==> src/rtl/reg_bank_pkg.sv <==
// Shared CPU constants for the register bank and its select logic.
// Holds default sizes, the error-counter ceiling and an index-width helper.
package reg_bank_pkg;

    localparam int DEF_WIDTH    = 32;
    localparam int DEF_NUM_REGS = 16;

    localparam logic [7:0] ERR_SAT = 8'd255;

    function automatic int idx_bits(input int n);
        return (n > 1) ? $clog2(n) : 1;
    endfunction

endpackage

==> src/rtl/onehot_check.sv <==
// Classifies a select vector as zero, exactly one (with its index) or multiple.
// The index is only meaningful when exactly one bit is set.
module onehot_check
    import reg_bank_pkg::*;
#(
    parameter  int N  = DEF_NUM_REGS,
    localparam int IW = idx_bits(N)
) (
    input  logic [N-1:0]  vec,
    output logic          zero,
    output logic          one,
    output logic          multi,
    output logic [IW-1:0] idx
);

    always_comb begin
        idx = '0;
        for (int i = 0; i < N; i++) begin
            if (vec[i]) begin
                idx = IW'(i);
            end
        end
    end

    // Clearing the lowest set bit leaves nothing only for a power of two
    assign zero  = (vec == '0);
    assign one   = !zero && ((vec & (vec - N'(1))) == '0);
    assign multi = !zero && !one;

endmodule

==> src/rtl/reg_bank.sv <==
// Bus-attached register file with one-hot read/write selects,
// base-address zero override on R0 and select-violation tracking.
module reg_bank
    import reg_bank_pkg::*;
#(
    parameter int WIDTH    = DEF_WIDTH,
    parameter int NUM_REGS = DEF_NUM_REGS
) (
    input  logic                clock,
    input  logic                clear,
    input  logic [WIDTH-1:0]    bus_in,
    input  logic [NUM_REGS-1:0] r_in,
    input  logic [NUM_REGS-1:0] r_out,
    input  logic                ba_out,
    output logic [WIDTH-1:0]    bus_out,
    output logic                bus_out_valid,
    output logic                sel_error,
    output logic [7:0]          error_count,
    input  logic [3:0]          dbg_sel,
    output logic [WIDTH-1:0]    dbg_data
);

    localparam int IW = idx_bits(NUM_REGS);

    logic [WIDTH-1:0] regs [NUM_REGS];

    logic          wr_zero, wr_one, wr_multi;
    logic          rd_zero, rd_one, rd_multi;
    logic [IW-1:0] wr_idx, rd_idx;
    logic          viol;
    logic          unused_zero;

    onehot_check #(.N(NUM_REGS)) u_wr_check (
        .vec   (r_in),
        .zero  (wr_zero),
        .one   (wr_one),
        .multi (wr_multi),
        .idx   (wr_idx)
    );

    onehot_check #(.N(NUM_REGS)) u_rd_check (
        .vec   (r_out),
        .zero  (rd_zero),
        .one   (rd_one),
        .multi (rd_multi),
        .idx   (rd_idx)
    );

    assign unused_zero = wr_zero | rd_zero;

    // A cycle with both selects bad still counts once
    assign viol = wr_multi | rd_multi;

    always_ff @(posedge clock or posedge clear) begin
        if (clear) begin
            for (int i = 0; i < NUM_REGS; i++) begin
                regs[i] <= '0;
            end
        end else if (wr_one) begin
            regs[wr_idx] <= bus_in;
        end
    end

    always_ff @(posedge clock or posedge clear) begin
        if (clear) begin
            sel_error   <= 1'b0;
            error_count <= '0;
        end else if (viol) begin
            sel_error <= 1'b1;
            if (error_count != ERR_SAT) begin
                error_count <= error_count + 8'd1;
            end
        end
    end

    always_comb begin
        bus_out       = '0;
        bus_out_valid = rd_one;
        if (!clear && rd_one && !(ba_out && rd_idx == '0)) begin
            bus_out = regs[rd_idx];
        end
    end

    always_comb begin
        dbg_data = '0;
        if (!clear && int'(dbg_sel) < NUM_REGS) begin
            dbg_data = regs[dbg_sel];
        end
    end

endmodule

==> config.mk <==
export PLATFORM = ihp-sg13g2
export DESIGN_NAME = reg_bank
export DESIGN_NICKNAME = d
export VERILOG_FILES = /design/src/rtl/reg_bank_pkg.sv /design/src/rtl/onehot_check.sv /design/src/rtl/reg_bank.sv
export SDC_FILE = /design/constraint.sdc
export NUM_CORES = 1
export LEC_CHECK = 0
export BUFFER_PORTS_ARGS = -buffer_cell sg13g2_buf_2
export CORE_MARGIN = 24
export CORE_UTILIZATION = 50
export CTS_CLUSTER_SIZE = 4
export DETAILED_ROUTE_END_ITERATION = 7
export PLACE_DENSITY_LB_ADDON = 0.3
export SLEW_MARGIN = 15
export SYNTH_ARGS = -nofsm -noshare
export SYNTH_HDL_FRONTEND = slang
export SYNTH_SLANG_ARGS = --single-unit
==> constraint.sdc <==
create_clock -name clock -period 23.3 [get_ports clock]
set_clock_uncertainty 0.15 [all_clocks]
set_input_delay 0 -clock clock [delete_from_list [all_inputs] [get_ports clock]]
set_output_delay 0 -clock clock [all_outputs]
set_load 0.02 [all_outputs]
; After elaboration in Yosys (flattened, before gate mapping)
; Index checks and enable logic that the tools add are counted.
[totals]
reg_bits = 521
output_inout_bits = 74
elab_cells = 93
[classes]
add_sub_neg = 3
n_lt_le_gt_ge = 4
n_eq_ne = 1
muxes = 41
bitwise_logic = 6
reduce_logical = 20
[ops]
columns = op, count
row1 = bitwise mux 512 bit, 1
row2 = binary-select mux 32 bit (select 4 bit), 2
row3 = two-way mux 32 bit, 7
row4 = demux 32 bit (select 4 bit), 1
row5 = zero test 16 bit, 4
row6 = two-way mux 4 bit, 16
row7 = AND 16 bit, 2
row8 = "subtractor 16 x 1 -> 16 bit, second input constant", 2
row9 = two-way mux 3 bit, 8
row10 = "greater-or-equal comparator 5 bit, second input constant", 3
row11 = inverter 4 -> 5 bit, 3
row12 = "adder 8 x 1 -> 8 bit, second input constant", 1
row13 = logical AND 1 bit, 8
row14 = two-way mux 2 bit, 4
row15 = "inequality test 8 bit, second input constant", 1
row16 = zero test 1 bit, 6
row17 = "< comparator 5 x 1 -> 1 bit, second input constant", 1
row18 = zero test 4 bit, 1
row19 = two-way mux 1 bit, 2
row20 = AND reduction 2 bit, 1
row21 = OR 1 bit, 1

; Logic depth before layout (Yosys ltp)
; Gate-level depths: netlist of the first run.
[depth]
depth_word = 21
mapped_depth = 12

; Cells and area by module
; Synthesis of the first run repeated with hierarchy kept, for this count alone.
[unflattened]
cells_unflattened = 2007
area_unflattened_um2 = 54570.1
[by_module_without_submodules]
columns = mod, instances, cells_each, area_per_inst_um2
row1 = reg_bank, 1, 1901, 53496.3
row2 = onehot_check, 2, 53, 536.9

; Least setup slack after synthesis of the first run
; OpenSTA, ideal clock, no wires.
[synth_path]
kind = input to output
from = input clear
to = output dbg_data[22]
arrival_ns = 8.597
t_required_ns = 23.150
path_slack_ns = 14.553
cell_stages = 3
path_cell_list = inv_1 buf_1 and2_1
[synth_between]
elab_chain_len = 1
[synth_rtl]
columns = element, line
row1 = start: declaration, reg_bank.sv:10  ; input logic clear,
row2 = two-way mux 32 bit, reg_bank.sv:86  ; if (!clear && int'(dbg_sel) < NUM_REGS) begin
row3 = end: declaration, reg_bank.sv:20  ; output logic [WIDTH-1:0] dbg_data
; Every way passes these cells.

; Worst setup path after layout of the first run
[layout_path]
from = input r_out[2]
to = output bus_out[2]
[layout_between]
elab_chain_len = 19
[layout_rtl]
columns = element, line
row1 = start: declaration, reg_bank.sv:13  ; input logic [NUM_REGS-1:0] r_out,
row2 = two-way mux 2 bit (2 in series), onehot_check.sv:19  ; if (vec[i]) begin
row3 = two-way mux 3 bit (4 in series), onehot_check.sv:19
row4 = two-way mux 4 bit (8 in series), onehot_check.sv:19
row5 = inverter 4 -> 5 bit (implied by the code) or zero test 4 bit (tied branches), "reg_bank.sv:80, reg_bank.sv:79"
row6 = binary-select mux 32 bit (select 4 bit) or logical AND 1 bit (tied branches), "reg_bank.sv:80, reg_bank.sv:79"
row7 = two-way mux 32 bit (implied by the code) or zero test 1 bit (tied branches), "reg_bank.sv:80, reg_bank.sv:79"
row8 = two-way mux 32 bit (implied by the code) or logical AND 1 bit (tied branches), "reg_bank.sv:80, reg_bank.sv:79"
row9 = two-way mux 32 bit (*), reg_bank.sv:79  ; if (!clear && rd_one && !(ba_out && rd_idx == '0)) begin
row10 = end: declaration, reg_bank.sv:15  ; output logic [WIDTH-1:0] bus_out,
; Every way passes the cells marked *; elsewhere a longest branch is shown, timed or not. The select of a mux whose other input is x is not followed.

==> results.txt, run 1 <==
----------------------------------------------------
[Outcome]
  Result of the run ... finished, violations left
  Violations in the final reports ... max-fanout violations

[Logic synthesis]
  Synth area leader ... dfrbpq_1
  Count of synthesis-stage warnings from yosys ... 1
  Sequential area share after synthesis ... 0.497
  Synthesis-stage register bit count ... 521
  Mean cell area of the mapped netlist ... 27.6 sq um
  Syn nets ... 1932
  Cells taking the most area after synthesis ... dfrbpq_1, mux4_1, mux2_1
  Synth Cell Area ... 51400 sq um
  Synth top area share ... 0.497
  Number of distinct library cells after synthesis ... 33
  Number of instances in the synthesized netlist ... 1861
  Commonest register cell after synthesis ... dfrbpq_1

[Worst setup path]
  Gate family responsible for the most delay along the worst path ... buffers and inverters
  Crit path buffers/inverters ... 8
  Data arrival time of the critical path ... 3.70 ns
  Crit path max-delay cell type ... a221oi_1
  Cell type with the highest occurrence count on the critical path ... buf_1
  Required time of the worst setup path ... 23.15 ns
  WP depth ... 14
  Kind of launch point of the worst setup path ... input port
  Worst setup EP type ... primary output
  Setup CP Type ... input port to primary output
  Maximum single-stage delay on the critical path ... 0.50 ns
  Cell-by-cell trace of the critical path ... buf_2 -> nor2_1 -> o21ai_1 -> a221oi_1 -> buf_1 -> buf_1 -> buf_1 -> buf_1 -> buf_1 -> buf_1 -> mux4_1 -> a22oi_1 -> a21oi_1 -> buf_2
  Reg2reg path depth ... 5
  Highest fanout seen on the critical path ... 8

[Power]
  Internal Power ... 2.42 mW
  Maximum VDD drop ... 0.549 mV
  Switching portion of total power ... 0.156
  Cell Pwr Density ... 46.4 nW/um^2
  Switching pwr ... 447 uW
  Overall power of the completed layout ... 2.87 mW
  Part of the total power dissipated in combinational logic ... 0.041
  Leak pwr ... 3070 nW
  Flop pwr share ... 0.423
  Clock share of power ... 0.536

[Final layout]
  Final cell area excluding filler cells ... 61700 sq um
  Fraction of final layout cells sized beyond drive strength 1 ... 0.144
  Total Nets Final ... 2408
  Number of inserted filler cells in the final layout ... 4476
  Most common cell after layout, fill and taps aside ... dfrbpq_1
  Multi-input combinational cell area ... 23000 sq um
  Sequential Area ... 25500 sq um
  Synth-to-Final Area Change ... 20.2%
  Most frequent cells in the layout ... dfrbpq_1, mux2_1, buf_1
  Final antenna diode count ... 0

[STA]
  Final hold violations ... 0
  Remaining max-slew budget at the tightest pin ... 0.630
  Number of max-fanout violations in the final report ... 1
  Period utilisation layout ... 0.165
  Unrepaired setup endpoints after global routing ... no
  Number of failing setup endpoints in the final timing report ... 0
  Final period demand of the worst path ... 3.85 ns
  Max Transition Viols Final ... 0
  Minimum setup slack in the final design ... 19.45 ns
  Max Clk Rate ... 260 MHz
  Final hold slack ... 0.0582 ns
  Actual slew at the worst max-slew pin ... 0.927 ns
  Setup tns final ... 0 ns

[Floorplan]
  Number of top-level design ports ... 145
  Number of core rows ... 84
  Floorplan die area ... 136000 sq um
  Num tapcells ... 0
  Area of the core ... 102000 sq um
  Initial cell density of the core ... 0.505
  Die boundary width ... 369 um
  Vertical die dimension ... 369 um

[Hold path]
  Number of cells on the worst hold path ... 3
  Hold/Removal Path Class ... input port to flop

[Global route]
  GRT Resource Usage Total ... 0.106
  Pin count of the biggest net entering global routing ... 17
  Number of antenna violations at the first check in global routing ... 0
  Global-route wire length before repair ... 167000 um
  Via count of the first global-routing pass ... 19933
  Aggregate global routing overflow ... 0

[Place]
  DPL Wire Length ... 79300 um
  Final Wtd Congestion ... 0.520
  Input/output buffers ... 144
  Placed Area ... 52300 sq um
  Pre-CTS WS ... 19.52 ns

[Routing]
  Number of vias in the routed layout ... 18470
  Routed Wire Length ... 113000 um
  Metal2 routed wirelength after detailed routing ... 58500 um
  Avg WL per Cell ... 48.2 um
  Remaining antenna violation count after routing ... 0
  Amount of wire on Metal3 after detailed routing ... 52200 um
  Post-route DRC violation count ... 0
  Number of detailed-route iterations in the first pass ... 5
  Metal4 routed wirelength ... 2080 um
  Drt via density ... 7.89
  Number of DRC markers after the initial detailed-route iteration ... 917

[Clocking]
  Number of H-tree levels ... 5
  Clock-pin slew on the worst setup and hold paths ... 0.02 ns
  Post-CTS Setup Inserts ... 0
  Sink count of the clock tree ... 521
  Latest clock arrival within the worst-skew pair ... 0.39 ns
  Resized Gates After CTS ... 0
  Cell chosen for the clock root ... buf_16
  Maximum buffer depth of the clock tree ... 4
  TritonCTS clock tree ... built
  Number of buffers created by CTS ... 180

[Run]
  Maximum capacitance violations ... 0

----------------------------------------------------
## tightest hold or removal path, stage by stage
cell,delay [ns]
dlygate4sd3_1,0.35
buf_2,0.10
mux2_1,0.09
## worst paths after layout
check                                            from                          to  slack [ns]
min                                        bus_in[30]       regs[350]$_DFFE_PP0P_        0.06
max                                          r_out[2]                  bus_out[2]       19.45
min in group asynchronous                       clear       regs[118]$_DFFE_PP0P_        0.42
max reg2reg                error_count[0]$_DFFE_PP0P_  error_count[0]$_DFFE_PP0P_       21.97
max in group asynchronous                       clear       regs[485]$_DFFE_PP0P_       20.72
min reg2reg                error_count[4]$_DFFE_PP0P_  error_count[4]$_DFFE_PP0P_        0.14
## stage by stage
stage / utilization / cells
2_1_floorplan: - / 1861
3_3_place_gp: 0.515 / 2088
3_5_place_dp: 0.515 / 2088
4_1_cts: 0.607 / 2338
5_1_grt: 0.607 / 2340
6_report: 0.607 / 2340
## registers in the layout, indices dropped and copies added (netlist names)
signal,flops
regs,512
error_count,8
sel_error,1
## Yosys cell counts, types with 3 or more instances
cell type / number
and2_1: 38
nor2b_1: 4
a221oi_1: 3
buf_16: 3
a21o_1: 6
buf_8: 38
nor2_2: 6
nand2_1: 12
a22oi_1: 72
dfrbpq_1: 521
inv_1: 16
buf_2: 56
nand3_1: 10
buf_4: 16
nor4_2: 3
nor3_1: 8
mux4_1: 288
nor2_1: 24
mux2_1: 514
or2_1: 7
buf_1: 135
nand4_1: 9
nor4_1: 4
a21oi_1: 42
o21ai_1: 15
## power by group through the flow
stage | Sequential (mW) | Combinational, mW | Clock, mW
2_1_floorplan | 1.25 | 0.0873 | 0
3_3_place_gp | 1.22 | 0.109 | 0
3_5_place_dp | 1.22 | 0.110 | 0
4_1_cts | 1.21 | 0.117 | 1.53
5_1_grt | 1.21 | 0.123 | 1.58
6_report | 1.21 | 0.118 | 1.54
## layer usage
metal / vias up / part of all wire / track usage
Metal1: 8882 / - / -
Metal2: 9279 / 0.52 / 0.255
Metal3: 301 / 0.46 / 0.177
Metal4: 8 / 0.018 / 0.000432
Metal5: - / 0.00036 / 0
## cell families (layout without fill, tap and decap cells)
kind of cell / count (synthesis) / after routing / synth area share
flip-flops: 521 / 521 / 0.497
XOR/XNOR: 4 / 4 / 0.00113
buffers and inverters: 264 / 743 / 0.0553
multiplexers: 802 / 802 / 0.395
AND/OR/NAND/NOR: 132 / 132 / 0.0239
AO/OA/AOI/OAI: 138 / 138 / 0.0276
## layout make-up
class / instances / area share
inverter: 16 / 0.00141
timing repair buffer: 542 / 0.0778
clock buffer: 183 / 0.134
clock inverter: 2 / 0.000206
multi-input combinational: 1076 / 0.373
sequential: 521 / 0.413
## timing repair
action / CTS / global route
endpoints found under the hold margin: 513 / 4
hold buffers: 65 / 2
endpoints found under the setup margin: 0 / 0
No activity file was read; power rests on OpenSTA's default activity.
==> run 2, diff against run 1 <==
--- a/config.mk
+++ b/config.mk
@@ -5,6 +5,7 @@
 export SDC_FILE = /design/constraint.sdc
 export NUM_CORES = 1
 export LEC_CHECK = 0
+export ABC_AREA = 1
 export BUFFER_PORTS_ARGS = -buffer_cell sg13g2_buf_2
 export CORE_MARGIN = 24
 export CORE_UTILIZATION = 50
==> constraint.sdc (replaced) <==
create_clock -name clock -period 4 [get_ports clock]
set_clock_uncertainty 0.15 [all_clocks]
set_input_delay 0 -clock clock [delete_from_list [all_inputs] [get_ports clock]]
set_output_delay 0 -clock clock [all_outputs]
set_load 0.02 [all_outputs]
==> run 2 against run 1 <==
Net effect: the flow still finishes with violations (max-fanout violations); non-clock buffer count rose by 329; core utilization is 0.84 points lower; hold slack got worse by 0.0010 ns; clock-buffer cell count did not move; die area increased by 12%; flip-flop and latch count did not move; power grew to 5.9 times the previous value; critical path depth increased by 4; first-iteration DRC count increased by 140%; routed wire length increased by 32%.
==> results.txt, run 2 <==
----------------------------------------------------
[Worst setup path]
  Maximum single-stage delay on the critical path ... 0.47 ns
  Cell type with the highest occurrence count on the critical path ... dlygate4sd3_1
  Kind of launch point of the worst setup path ... input port
  Cell-by-cell trace of the critical path ... dlygate4sd3_1 -> buf_2 -> inv_2 -> nand2_2 -> dlygate4sd3_1 -> nor2b_2 -> dlygate4sd3_1 -> inv_2 -> nor2_2 -> a21oi_1 -> dlygate4sd3_1 -> nor4_2 -> dlygate4sd3_1 -> and2_1 -> nand2_1 -> buf_1 -> buf_1 -> o21ai_1
  Gate family responsible for the most delay along the worst path ... buffers and inverters
  Highest fanout seen on the critical path ... 8
  Setup CP Type ... input port to flop
  Required time of the worst setup path ... 4.10 ns
  Crit path buffers/inverters ... 10
  Worst setup EP type ... flop
  Crit path max-delay cell type ... dlygate4sd3_1
  Data arrival time of the critical path ... 4.00 ns

[Power]
  Cell Pwr Density ... 245 nW/um^2
  Overall power of the completed layout ... 16.8 mW
  Leak pwr ... 3370 nW
  Maximum VDD drop ... 7.25 mV

[Clocking]
  Number of H-tree levels ... 5
  Clock-pin slew on the worst setup and hold paths ... 0.02 ns
  Sink count of the clock tree ... 521
  Maximum buffer depth of the clock tree ... 4
  Cell chosen for the clock root ... buf_16
  TritonCTS clock tree ... built
  Latest clock arrival within the worst-skew pair ... 0.39 ns
  Number of buffers created by CTS ... 180

[Final layout]
  Most common cell after layout, fill and taps aside ... o21ai_1
  Multi-input combinational cell area ... 26100 sq um
  Total Nets Final ... 4913
  Sequential Area ... 25500 sq um
  Number of inserted filler cells in the final layout ... 6095
  Register with the most flip-flops ... regs
  Most frequent cells in the layout ... o21ai_1, nand2_1, buf_1
  Synth-to-Final Area Change ... 17.7%
  Number of flip-flops in the largest register ... 512
  Fraction of final layout cells sized beyond drive strength 1 ... 0.126
  Largest registers ... regs x512, error_count x8, sel_error x1
  Final antenna diode count ... 0

[Outcome]
  Result of the run ... finished, violations left
  Violations in the final reports ... max-fanout violations

[Routing]
  Number of detailed-route iterations in the first pass ... 5
  Number of DRC markers after the initial detailed-route iteration ... 2213
  Post-route DRC violation count ... 0
  Number of vias in the routed layout ... 32302
  Routed Wire Length ... 149000 um
  Remaining antenna violation count after routing ... 0
  Avg WL per Cell ... 30.7 um
  Drt via density ... 6.67

[STA]
  Unrepaired setup endpoints after global routing ... no
  Final hold violations ... 0
  Max Clk Rate ... 257 MHz
  Number of max-fanout violations in the final report ... 1
  Actual slew at the worst max-slew pin ... 1.19 ns
  Final period demand of the worst path ... 3.90 ns
  Number of failing setup endpoints in the final timing report ... 0
  Remaining max-slew budget at the tightest pin ... 0.526
  Max Transition Viols Final ... 0
  Period utilisation layout ... 0.974
  Setup tns final ... 0 ns

[Floorplan]
  Vertical die dimension ... 390 um
  Num tapcells ... 0
  Initial cell density of the core ... 0.509
  Number of core rows ... 89
  Die boundary width ... 390 um
  Floorplan die area ... 152000 sq um
  Number of top-level design ports ... 145
  Area of the core ... 115000 sq um

[Global route]
  Number of antenna violations at the first check in global routing ... 0
  Aggregate global routing overflow ... 0
  Via count of the first global-routing pass ... 30911
  Pin count of the biggest net entering global routing ... 17
  Global-route wire length before repair ... 222000 um
  GRT Resource Usage Total ... 0.123

[Place]
  Input/output buffers ... 144
  DPL Wire Length ... 112000 um
  Final Wtd Congestion ... 0.597

[Logic synthesis]
  List of most frequent post-synthesis cells ... o21ai_1, nand2_1, dfrbpq_1, nand3_1, inv_1
  Count of synthesis-stage warnings from yosys ... 1
  Number of instances in the synthesized netlist ... 4172
  Mean cell area of the mapped netlist ... 14.0 sq um
  Synthesis-stage register bit count ... 521
  Synth top area share ... 0.436
  Synth Cell Area ... 58500 sq um
  Number of distinct library cells after synthesis ... 33
  Cells taking the most area after synthesis ... dfrbpq_1, o21ai_1, nand2_1
  Syn nets ... 4243
  Commonest register cell after synthesis ... dfrbpq_1
  Most frequently used cell type in the post-synthesis netlist ... o21ai_1
  Synth area leader ... dfrbpq_1
  Sequential area share after synthesis ... 0.436

[Hold path]
  Hold/Removal Path Class ... input port to flop

[Run]
  Maximum capacitance violations ... 0

----------------------------------------------------
run 2: cell types whose count changed after synthesis, sizes merged, moves of 245 or more:
cell and delta:
a21oi +245, nand2 +994, mux4 -288, o21ai +1007, inv +302, mux2 -514
nand3 +441
run 2: final timing paths:
kind                                            start                          to  slack [ns]  cells past startpoint
hold reg to reg            error_count[4]$_DFFE_PP0P_  error_count[4]$_DFFE_PP0P_        0.13                      1
max in group asynchronous                       clear       regs[144]$_DFFE_PP0P_        2.22                      8
setup / recovery                              r_in[5]       regs[104]$_DFFE_PP0P_        0.10                     18
setup reg to reg           error_count[0]$_DFFE_PP0P_  error_count[3]$_DFFE_PP0P_        2.55                     11
hold / removal                             bus_in[22]        regs[54]$_DFFE_PP0P_        0.06                      4
min in group asynchronous                       clear       regs[411]$_DFFE_PP0P_        0.18                      3
run 2: stage by stage:
| stage | cells | worst slack (ns) | util | cell area [sq um] | hold WS (ns) |
|---|---|---|---|---|---|
| finish | 4845 | 0.103 | 0.599 | 68900 | 0.0572 |
| floorplan | 4172 | 1.10 | - | 58500 | 0.0384 |
| CTS | 4836 | 0.185 | 0.598 | 68800 | 0.000412 |
| detailed placement | 4596 | 1.22 | 0.518 | 59600 | 0.0471 |
| global placement | 4596 | 1.21 | 0.518 | 59600 | 0.0389 |
| global route | 4845 | 0.00587 | 0.599 | 68900 | 0.00367 |
run 2: layout make-up:
type                       count  share of cell area
multi-input combinational   2950               0.379
sequential                   521               0.371
clock buffer                 183               0.121
timing repair buffer         871               0.105
inverter                     318              0.0254
clock inverter                 2            0.000184
run 2: repair_timing:
action                                 CTS  global route
setup buffers                            0             8
endpoints found under the hold margin  403             1
resized for setup                        0             2
hold buffers                            55             1
setup endpoints to repair                0            28
run 2: worst reg2reg max path: cells and delay by family, from the launching register on:
kind | cells | stage delay [ns]
simple gates | 9 | 0.78
flops | 1 | 0.21
buf+inv | 1 | 0.09
xor+xnor | 1 | 0.08
run 2: metal layers:
| metal | up-vias | GRT usage | wire length, um |
|---|---|---|---|
| Metal5 | - | 0 | 215 |
| Metal4 | 23 | 0.00257 | 8220 |
| Metal3 | 1248 | 0.214 | 71300 |
| Metal2 | 15336 | 0.283 | 69100 |
| Metal1 | 15695 | - | - |
run 2: kinds of logic after synthesis:
| group | synth area share |
|---|---|
| compound gates | 0.207 |
| xor+xnor | 0.00124 |
| buf+inv | 0.118 |
| flops | 0.436 |
| simple gates | 0.237 |
run 2: report_power, final:
part           switching, mW  internal, mW  total [mW]
Sequential         0.0000231          7.06        7.06
Combinational          0.565         0.262       0.828
Clock                   2.33          6.63        8.96
==> run 3, diff against run 2 <==
--- a/config.mk
+++ b/config.mk
@@ -5,10 +5,10 @@
 export SDC_FILE = /design/constraint.sdc
 export NUM_CORES = 1
 export LEC_CHECK = 0
-export ABC_AREA = 1
 export BUFFER_PORTS_ARGS = -buffer_cell sg13g2_buf_2
 export CORE_MARGIN = 24
 export CORE_UTILIZATION = 50
+export CTS_CLUSTER_DIAMETER = 30
 export CTS_CLUSTER_SIZE = 4
 export DETAILED_ROUTE_END_ITERATION = 7
 export PLACE_DENSITY_LB_ADDON = 0.3
==> run 3 against run 2 <==
Net effect: via count fell by 42%; combinational power fell by 16%; non-clock buffer count fell by 312; global-route usage fell by 1.4 points; first-iteration DRC count fell by 54%; routed wire length fell by 22%; largest power group unchanged; die area fell by 11%; flip-flop and latch count did not move; the run still ends with max-fanout violations unresolved; hold slack got worse by 0.0024 ns; core utilization rose by 2.6 points.
==> results.txt, run 3 (same netlist as run 1, synthesis figures left out) <==
----------------------------------------------------
[Place]
  Input/output buffers ... 144
  Final Wtd Congestion ... 0.521
  DPL Wire Length ... 82300 um

[Power]
  Cell Pwr Density ... 283 nW/um^2
  Flop pwr share ... 0.392
  Leak pwr ... 3010 nW
  Part of the total power dissipated in combinational logic ... 0.039
  Switching portion of total power ... 0.161
  Maximum VDD drop ... 3.50 mV
  Overall power of the completed layout ... 18.0 mW
  Internal Power ... 15.1 mW
  Switching pwr ... 2.89 mW
  Clock share of power ... 0.569

[Clocking]
  Latest clock arrival within the worst-skew pair ... 0.40 ns
  Clock-pin slew on the worst setup and hold paths ... 0.02 ns
  Post-CTS Setup Inserts ... 0
  Number of H-tree levels ... 5
  TritonCTS clock tree ... built
  Sink count of the clock tree ... 521
  Number of buffers created by CTS ... 207
  Resized Gates After CTS ... 0
  Maximum buffer depth of the clock tree ... 4
  Cell chosen for the clock root ... buf_16

[Global route]
  Aggregate global routing overflow ... 0
  Via count of the first global-routing pass ... 20528
  GRT Resource Usage Total ... 0.109
  Global-route wire length before repair ... 171000 um
  Number of antenna violations at the first check in global routing ... 0
  Pin count of the biggest net entering global routing ... 17

[Worst setup path]
  Setup CP Type ... input port to flop
  Cell-by-cell trace of the critical path ... dlygate4sd3_1 -> buf_2 -> nor2_1 -> nand2_1 -> a221oi_1 -> and4_1 -> buf_1 -> nand3_1 -> nor2_1 -> buf_1 -> mux2_1
  Data arrival time of the critical path ... 2.95 ns
  Worst setup EP type ... flop
  Maximum single-stage delay on the critical path ... 0.71 ns
  Crit path max-delay cell type ... nor2_1
  Kind of launch point of the worst setup path ... input port
  Required time of the worst setup path ... 4.12 ns
  Highest fanout seen on the critical path ... 8

[Outcome]
  Result of the run ... finished, violations left
  Violations in the final reports ... max-fanout violations

[Routing]
  Drt via density ... 7.69
  Metal2 routed wirelength after detailed routing ... 58200 um
  Post-route DRC violation count ... 0
  Amount of wire on Metal3 after detailed routing ... 54800 um
  Number of DRC markers after the initial detailed-route iteration ... 1012
  Routed Wire Length ... 116000 um
  Number of vias in the routed layout ... 18896
  Remaining antenna violation count after routing ... 0
  Number of detailed-route iterations in the first pass ... 4
  Metal4 routed wirelength ... 2830 um
  Avg WL per Cell ... 47.2 um

[Final layout]
  Synth-to-Final Area Change ... 23.7%
  Number of flip-flops in the largest register ... 512
  Most frequent cells in the layout ... dfrbpq_1, mux2_1, buf_1
  Fraction of final layout cells sized beyond drive strength 1 ... 0.171
  Final antenna diode count ... 0
  Most common cell after layout, fill and taps aside ... dfrbpq_1
  Register with the most flip-flops ... regs
  Largest registers ... regs x512, error_count x8, sel_error x1
  Total Nets Final ... 2452

[STA]
  Remaining max-slew budget at the tightest pin ... 0.534
  Max Clk Rate ... 353 MHz
  Number of failing setup endpoints in the final timing report ... 0
  Final period demand of the worst path ... 2.83 ns
  Setup tns final ... 0 ns
  Period utilisation layout ... 0.709
  Max Transition Viols Final ... 0
  Final hold violations ... 0
  Number of max-fanout violations in the final report ... 1
  Unrepaired setup endpoints after global routing ... no
  Actual slew at the worst max-slew pin ... 1.17 ns

[Floorplan]
  Initial cell density of the core ... 0.505
  Vertical die dimension ... 369 um
  Floorplan die area ... 136000 sq um
  Area of the core ... 102000 sq um
  Die boundary width ... 369 um
  Number of core rows ... 84
  Num tapcells ... 0
  Number of top-level design ports ... 145

[Run]
  Maximum capacitance violations ... 0

[Hold path]
  Hold/Removal Path Class ... input port to flop

----------------------------------------------------
-- run 3: cell types whose count changed in the layout (fill, tap and decap cells not counted), sizes merged, moves of 32 or more --
cell	change
inv	-229
and2	+32
nand3b	-45
o21ai	-1007
mux4	+288
mux2	+514
nor2b	-32
a21oi	-245
nand3	-441
a22oi	+67
buf	-291
nand2	-994
-- run 3: per-layer routing --
| layer | global-route usage | share of wire | up-vias |
|---|---|---|---|
| Metal5 | 0 | 0 | - |
| Metal4 | 0.00182 | 0.024 | 0 |
| Metal3 | 0.187 | 0.47 | 405 |
| Metal2 | 0.254 | 0.50 | 9475 |
| Metal1 | - | - | 9016 |
-- run 3: cell type report --
class | instances | area (sq um)
Multi-Input combinational cell | 1076 | 23000
Fill cell | 4307 | 38100
Clock buffer | 209 | 9480
Sequential cell | 521 | 25500
Inverter | 16 | 87.1
Clock inverter | 75 | 464
Timing Repair Buffer | 559 | 4970
-- run 3: power by group through the flow --
stage               Sequential [mW]  Combinational (mW)  Clock, mW
floorplan                      7.14               0.507          0
CTS                            7.06               0.688       10.2
detailed placement             7.10               0.650          0
global route                   7.05               0.724       10.5
finish                         7.06               0.693       10.2
global placement               7.10               0.643          0
-- run 3: worst paths after layout --
kind / startpoint / to / slack [ns] / depth (start not counted)
setup / recovery: r_in[15] / regs[178]$_DFFE_PP0P_ / 1.17 / 11
hold reg to reg: error_count[4]$_DFFE_PP0P_ / error_count[4]$_DFFE_PP0P_ / 0.14 / 2
setup reg to reg: error_count[0]$_DFFE_PP0P_ / error_count[0]$_DFFE_PP0P_ / 2.64 / 5
min in group asynchronous: clear / regs[56]$_DFFE_PP0P_ / 0.25 / 3
max in group asynchronous: clear / regs[166]$_DFFE_PP0P_ / 1.79 / 10
hold / removal: bus_in[21] / regs[149]$_DFFE_PP0P_ / 0.05 / 3
-- run 3: worst max-delay path, delay by kind of cell --
kind / cells / cell delay (ns)
simple gates: 5 / 1.40
buf+inv: 4 / 1.13
mux: 1 / 0.25
compound gates: 1 / 0.15
-- run 3: what timing repair did --
| action | in CTS | in global routing |
|---|---|---|
| endpoints found under the hold margin | 486 | 2 |
| setup endpoints to repair | 0 | 0 |
| hold buffers | 59 | 2 |
-- run 3: per-stage QoR --
stage               std cells  hold WS [ns]   util  setup slack, ns  instance area [sq um]
global placement         2111        0.0513  0.517             1.25                  52600
detailed placement       2111        0.0572  0.517             1.25                  52600
CTS                      2454       0.00169  0.625             1.26                  63500
floorplan                1861        0.0223      -             1.21                  51400
global route             2456       0.00121  0.625            0.984                  63500
finish                   2456        0.0548  0.625             1.17                  63500
